`config.mk`:
```
export PLATFORM = asap7
export DESIGN_NAME = data_memory
export DESIGN_NICKNAME = d
export VERILOG_FILES = /design/src/rtl/dmem_pkg.sv /design/src/rtl/dmem_load_align.sv /design/src/rtl/data_memory.sv
export SDC_FILE = /design/constraint.sdc
export NUM_CORES = 2
export LEC_CHECK = 0
export ABC_AREA = 1
export BUFFER_PORTS_ARGS = -buffer_cell BUFx2_ASAP7_75t_R
export CAP_MARGIN = 30
export CELL_PAD_IN_SITES_DETAIL_PLACEMENT = 1
export CELL_PAD_IN_SITES_GLOBAL_PLACEMENT = 1
export CORE_MARGIN = 1
export CORE_UTILIZATION = 33
export CORNER = TC
export DETAILED_ROUTE_END_ITERATION = 12
export PLACE_DENSITY_LB_ADDON = 0.1
export SLEW_MARGIN = 0
export SYNTH_ARGS = -nofsm -noshare
export SYNTH_HDL_FRONTEND = slang
export SYNTH_SLANG_ARGS = --single-unit
```
`constraint.sdc`:
```
# times in ps, capacitances in fF
create_clock -name clk -period 360 [get_ports clk]
set_input_delay 0 -clock clk [delete_from_list [all_inputs] [get_ports clk]]
set_output_delay 0 -clock clk [all_outputs]
set_load 0.5 [all_outputs]
```
`src/rtl/dmem_pkg.sv`:
```
// rtl/dmem_pkg.sv - funct3 encodings and access legality/byte-enable helpers
package dmem_pkg;

  localparam logic [2:0] F3_B  = 3'b000;
  localparam logic [2:0] F3_H  = 3'b001;
  localparam logic [2:0] F3_W  = 3'b010;
  localparam logic [2:0] F3_BU = 3'b100;
  localparam logic [2:0] F3_HU = 3'b101;

  // Load legality; invalid load encodings report as not aligned.
  function automatic logic is_aligned(input logic [2:0] funct3, input logic [1:0] offset);
    case (funct3)
      F3_B, F3_BU: is_aligned = 1'b1;
      F3_H, F3_HU: is_aligned = ~offset[0];
      F3_W:        is_aligned = (offset == 2'b00);
      default:     is_aligned = 1'b0;
    endcase
  endfunction

  // All-zero enable means the store is illegal and must be suppressed.
  function automatic logic [3:0] store_be(input logic [2:0] funct3, input logic [1:0] offset);
    case (funct3)
      F3_B:    store_be = 4'b0001 << offset;
      F3_H:    store_be = offset[0] ? 4'b0000 : (4'b0011 << offset);
      F3_W:    store_be = (offset == 2'b00) ? 4'b1111 : 4'b0000;
      default: store_be = 4'b0000;
    endcase
  endfunction

endpackage

```
`src/rtl/dmem_load_align.sv`:
```
// rtl/dmem_load_align.sv - byte/halfword extraction with sign/zero extension
module dmem_load_align
  import dmem_pkg::*;
(
  input  logic [31:0] word,
  input  logic [1:0]  offset,
  input  logic [2:0]  funct3,
  output logic [31:0] data
);

  logic [7:0]  sel_b;
  logic [15:0] sel_h;

  assign sel_b = word[8*offset +: 8];
  assign sel_h = offset[1] ? word[31:16] : word[15:0];

  always_comb begin
    data = '0;
    if (is_aligned(funct3, offset)) begin
      case (funct3)
        F3_B:    data = {{24{sel_b[7]}}, sel_b};
        F3_BU:   data = {24'b0, sel_b};
        F3_H:    data = {{16{sel_h[15]}}, sel_h};
        F3_HU:   data = {16'b0, sel_h};
        F3_W:    data = word;
        default: data = '0;
      endcase
    end
  end

endmodule

```
`src/rtl/data_memory.sv`:
```
// rtl/data_memory.sv - byte-addressable RV32I data memory with debug counters
module data_memory
  import dmem_pkg::*;
#(
  parameter int DEPTH_WORDS = 64,
  parameter int CNT_W       = 16
) (
  input  logic             clk,
  input  logic             rst_n,
  input  logic             MemWrite,
  input  logic             MemRead,
  input  logic [31:0]      ALUResult,
  input  logic [31:0]      WriteData,
  input  logic [2:0]       funct3,
  output logic [31:0]      ReadData,
  output logic             MisalignErr,
  output logic [CNT_W-1:0] LoadCount,
  output logic [CNT_W-1:0] StoreCount
);

  localparam int AW = $clog2(DEPTH_WORDS);

  logic [31:0]   mem [DEPTH_WORDS];
  logic [AW-1:0] idx;
  logic [1:0]    off;
  logic [3:0]    be;
  logic [31:0]   wlanes;
  logic          load_ok;
  logic          do_store;
  logic          do_load;
  logic          access_err;

  assign idx = ALUResult[AW+1:2];
  assign off = ALUResult[1:0];
  assign be  = store_be(funct3, off);

  assign load_ok    = is_aligned(funct3, off);
  assign do_store   = MemWrite && (be != 4'b0000);
  assign do_load    = MemRead && !MemWrite && load_ok;
  // A combined read+write is judged purely as a store.
  assign access_err = MemWrite ? (be == 4'b0000) : (MemRead && !load_ok);

  always_comb begin
    wlanes = WriteData;
    case (funct3)
      F3_B:    wlanes = {4{WriteData[7:0]}};
      F3_H:    wlanes = {2{WriteData[15:0]}};
      default: wlanes = WriteData;
    endcase
  end

  dmem_load_align u_load_align (
    .word   (mem[idx]),
    .offset (off),
    .funct3 (funct3),
    .data   (ReadData)
  );

  always_ff @(posedge clk or negedge rst_n) begin
    if (!rst_n) begin
      for (int i = 0; i < DEPTH_WORDS; i++) mem[i] <= '0;
    end else if (do_store) begin
      for (int b = 0; b < 4; b++) begin
        if (be[b]) mem[idx][8*b +: 8] <= wlanes[8*b +: 8];
      end
    end
  end

  always_ff @(posedge clk or negedge rst_n) begin
    if (!rst_n) begin
      MisalignErr <= 1'b0;
      LoadCount   <= '0;
      StoreCount  <= '0;
    end else begin
      if (access_err) MisalignErr <= 1'b1;
      if (do_load && (LoadCount != {CNT_W{1'b1}})) LoadCount <= LoadCount + 1'b1;
      if (do_store && (StoreCount != {CNT_W{1'b1}})) StoreCount <= StoreCount + 1'b1;
    end
  end

endmodule
```
==> flow_summary_export.csv <==
group,metric,value,unit
floorplan,fp.coreArea,0.00536,sq mm
final_layout,drive_gt1_share,21.2,%
global_route,grtUsagem4,1.93,%
setup_path,critPathMaxStageDelay,60,ps
synthesis,yosys.area.top_type,"DFFASRHQNx1",
sta,setup_viol,32,
run_status,status,"complete, but fails checks",
sta,relSlewSlack,22.5,%
power,peakVddDrop,0.00380,V
sta,tightest_slew,248,ps
sta,slew_viol_final,0,
synthesis,synth_top_area_share,44.5,%
setup_path,criticalPathCategory,"reg2out",
clocking,root_buffer,"BUFx16f",
sta,hold_slack,22.9,ps
clocking,htreeDepth,4,
final_layout,fillers,32000,
global_route,busiest_layer,"M2",
clocking,clockBufferDepth,4,
routing,drt_first_pass_iters,4,
clocking,cts.sinks,2081,
global_route,grt_first_pass_wirelength,76.5,mm
routing,postRouteAntennaNets,0,
sta,hold_viol_final,0,
power,p_per_area,7320,mW/mm^2
synthesis,ys_seq_elements,2081,
setup_path,slowest_stage,"DFFASRHQNx1",
setup_path,cp_max_fo,6,
place,io_buffers,111,
setup_path,worstPathCellList,"OR2x2 > AOI21x1 > OAI21x1 > AOI21x1 > NOR2x1 > NAND2x1 > BUFx6f > OAI21x1 > NAND2x1 > OAI21x1 > BUFx6f > BUFx6f > AOI21x1 > BUFx2",
floorplan,start_util,33.1,%
clocking,clkSlewWorstSetupHoldPaths,15,ps
routing,drc,0,
synthesis,synth.area.top_cells,"DFFASRHQNx1 (44%), NOR2x1 (10%), AO21x1 (9.9%)",
routing,totalWireLength,54.5,mm
synthesis,synth_area,0.00177,sq mm
place,gp_congestion,0.582,
power,p_leak,1710,nW
global_route,grt_util_m3,22.5,%
global_route,gr-usage-all-layers,11.2,%
setup_path,crit_arrival,498,ps
synthesis,syn_area_per_cell,0.135,sq um
sta,setup_ws,-138,ps
global_route,grt_overflow_total,0,
floorplan,die-area,0.00567,sq mm
sta,fmax,2010,MHz
synthesis,ys_seq_area_share,44.5,%
sta,tns,-3927,ps
synthesis,syn_inst,13100,
run_status,violations,"negative setup slack",
clocking,cts_tree,"built",
global_route,use_m2,29.3,%
final_layout,finish.utilization,37.8,%
routing,routedWlPerCell,3.26,um
final_layout,nets,15900,
global_route,first_global_vias,110000,
routing,viasPerCell,7.65,
synthesis,ys_warn_count,1,
flow_run,cap_violations,0,
setup_path,worstSetupStartpointType,"flop",
final_layout,diodes,0,
sta,fin_crit_sh,138,%
setup_path,worstPathRequired,360,ps
clocking,worstSkewPairLatency,131,ps
place,dpl.hpwl,38.9,mm
synthesis,yosysUniqueCellTypes,37,
routing,vias,128000,
floorplan,placement_rows,271,
sta,post-route-min-period,498,ps
clocking,numCtsBuffers,140,
sta,finClkSkew,6.86,ps
floorplan,die_x,75.3,um
setup_path,endpoint_kind,"output pin",
final_layout,instances_no_fill,16700,
global_route,grt_max_degree,115,
place,dp_cells,16300,
routing,drtIter0Drc,2409,
floorplan,die_h,75.3,um
final_layout,area.growth.synth_to_final,14.3,%
sta,grt_setup_unrepaired,"yes",
worst_hold_path,min-delay-path-class,"in2reg",
floorplan,num_io_pins,136,
[worst max-delay path: cells and delay by family, from the launching register on]
kind | cells | cell delay, ps
buf+inv | 4 | 98
flops | 1 | 60
compound gates | 6 | 93
simple gates | 4 | 99
[through the flow]
stage               instance area, sq um  power, W  setup slack, ps
global route                        2030    0.0153             -161
CTS                                 2030    0.0149             -167
floorplan                           1860   0.00698             12.6
detailed placement                  1940   0.00772            -75.9
finish                              2030    0.0148             -138
global placement                    1940   0.00772            -77.7
[metal layers]
layer / up-vias / routed length [um] / part of all wire (%)
M7: - / 0 / 0
M6: 0 / 4 / 0.0073
M5: 6 / 677 / 1.2
M4: 321 / 3690 / 6.8
M3: 4980 / 26000 / 48
M2: 77500 / 24100 / 44
M1: 45100 / - / -
[layout make-up]
class	instances	area, sq um	area share [%]
clock inverters	18	1.72	0.0848
tie cells	2081	91.0	4.49
multi-input cells	8710	825	40.7
clock buffers	227	73.2	3.61
inverters	1229	54.7	2.70
well taps	815	23.8	1.17
repair buffers	1552	169	8.36
flip-flops and latches	2081	789	38.9
[synth_stat cells, drive strengths merged]
cell       number
INV          1229
OAI21         751
OR2            58
OA21         1024
AO221           1
AND2           96
AND5            2
NOR2         2065
AOI221          9
OA22            1
AO21         2220
BUF          1092
TIEHI           1
AND3           40
XNOR2           1
OR3           131
NAND2        1841
AO22            2
XOR2           19
AOI21         421
NAND3           2
AOI22          20
AND4            1
OAI22           5
DFFASRHQN    2081
[where the power goes]
group          leakage, nW  total, W  switching (W)  internal [W]
registers              355   0.00523       0.000127       0.00510
clock network          118   0.00720        0.00269       0.00451
logic                 1240   0.00242        0.00157      0.000844
total                 1710    0.0148        0.00439        0.0104
[kinds of logic (layout without fill, tap and decap cells)]
family	count (synthesis)	count (layout)	share of synthesized area (%)
AO/OA/AOI/OAI	4454	4454	25.1
XOR/XNOR	20	20	0.181
buffers and inverters	2321	3026	9.10
flip-flops	2081	2081	44.5
other	1	2081	0.00247
AND/OR/NAND/NOR	4236	4236	21.2
[placed cells by master, fill, tap and decap left out, drive strengths merged]
master     instances
AO21            2220
DFFASRHQN       2081
TIEHI           2081
NOR2            2065
NAND2           1841
BUF             1779
INV             1247
OA21            1024
OAI21            751
AOI21            421
OR3              131
AND2              96
OR2               58
AND3              40
AOI22             20
XOR2              19
AOI221             9
OAI22              5
AO22               2
AND5               2
NAND3              2
OA22               1
AO221              1
XNOR2              1
AND4               1
[repair_timing]
item                       in CTS  in global routing
setup endpoints to repair      32                 38
pin swaps                      44                 33
hold endpoints to repair     3860                  0
hold buffers                  185                  0
setup buffers                  14                  7
cloned                          2                  0
resized for setup              48                 17
[path summary, 6_finish.rpt]
kind	from	end	slack [ps]	cells past startpoint
max reg2reg	StoreCount[0]$_DFFE_PN0P_	StoreCount[9]$_DFFE_PN0P_	17	11
min reg2reg	StoreCount[8]$_DFFE_PN0P_	StoreCount[8]$_DFFE_PN0P_	56	1
min	ALUResult[5]	mem[1669]$_DFFE_PN0P_	23	7
max in group asynchronous	rst_n	mem[111]$_DFFE_PN0P_	127	8
min in group asynchronous	rst_n	mem[2016]$_DFFE_PN0P_	27	6
max	mem[495]$_DFFE_PN0P_	ReadData[15]	-138	14
[state kept, by name (all words and copies together) (netlist names)]
signal and cells:
mem 2048, LoadCount 16, StoreCount 16, MisalignErr 1
(Power assumes the default switching activity.)
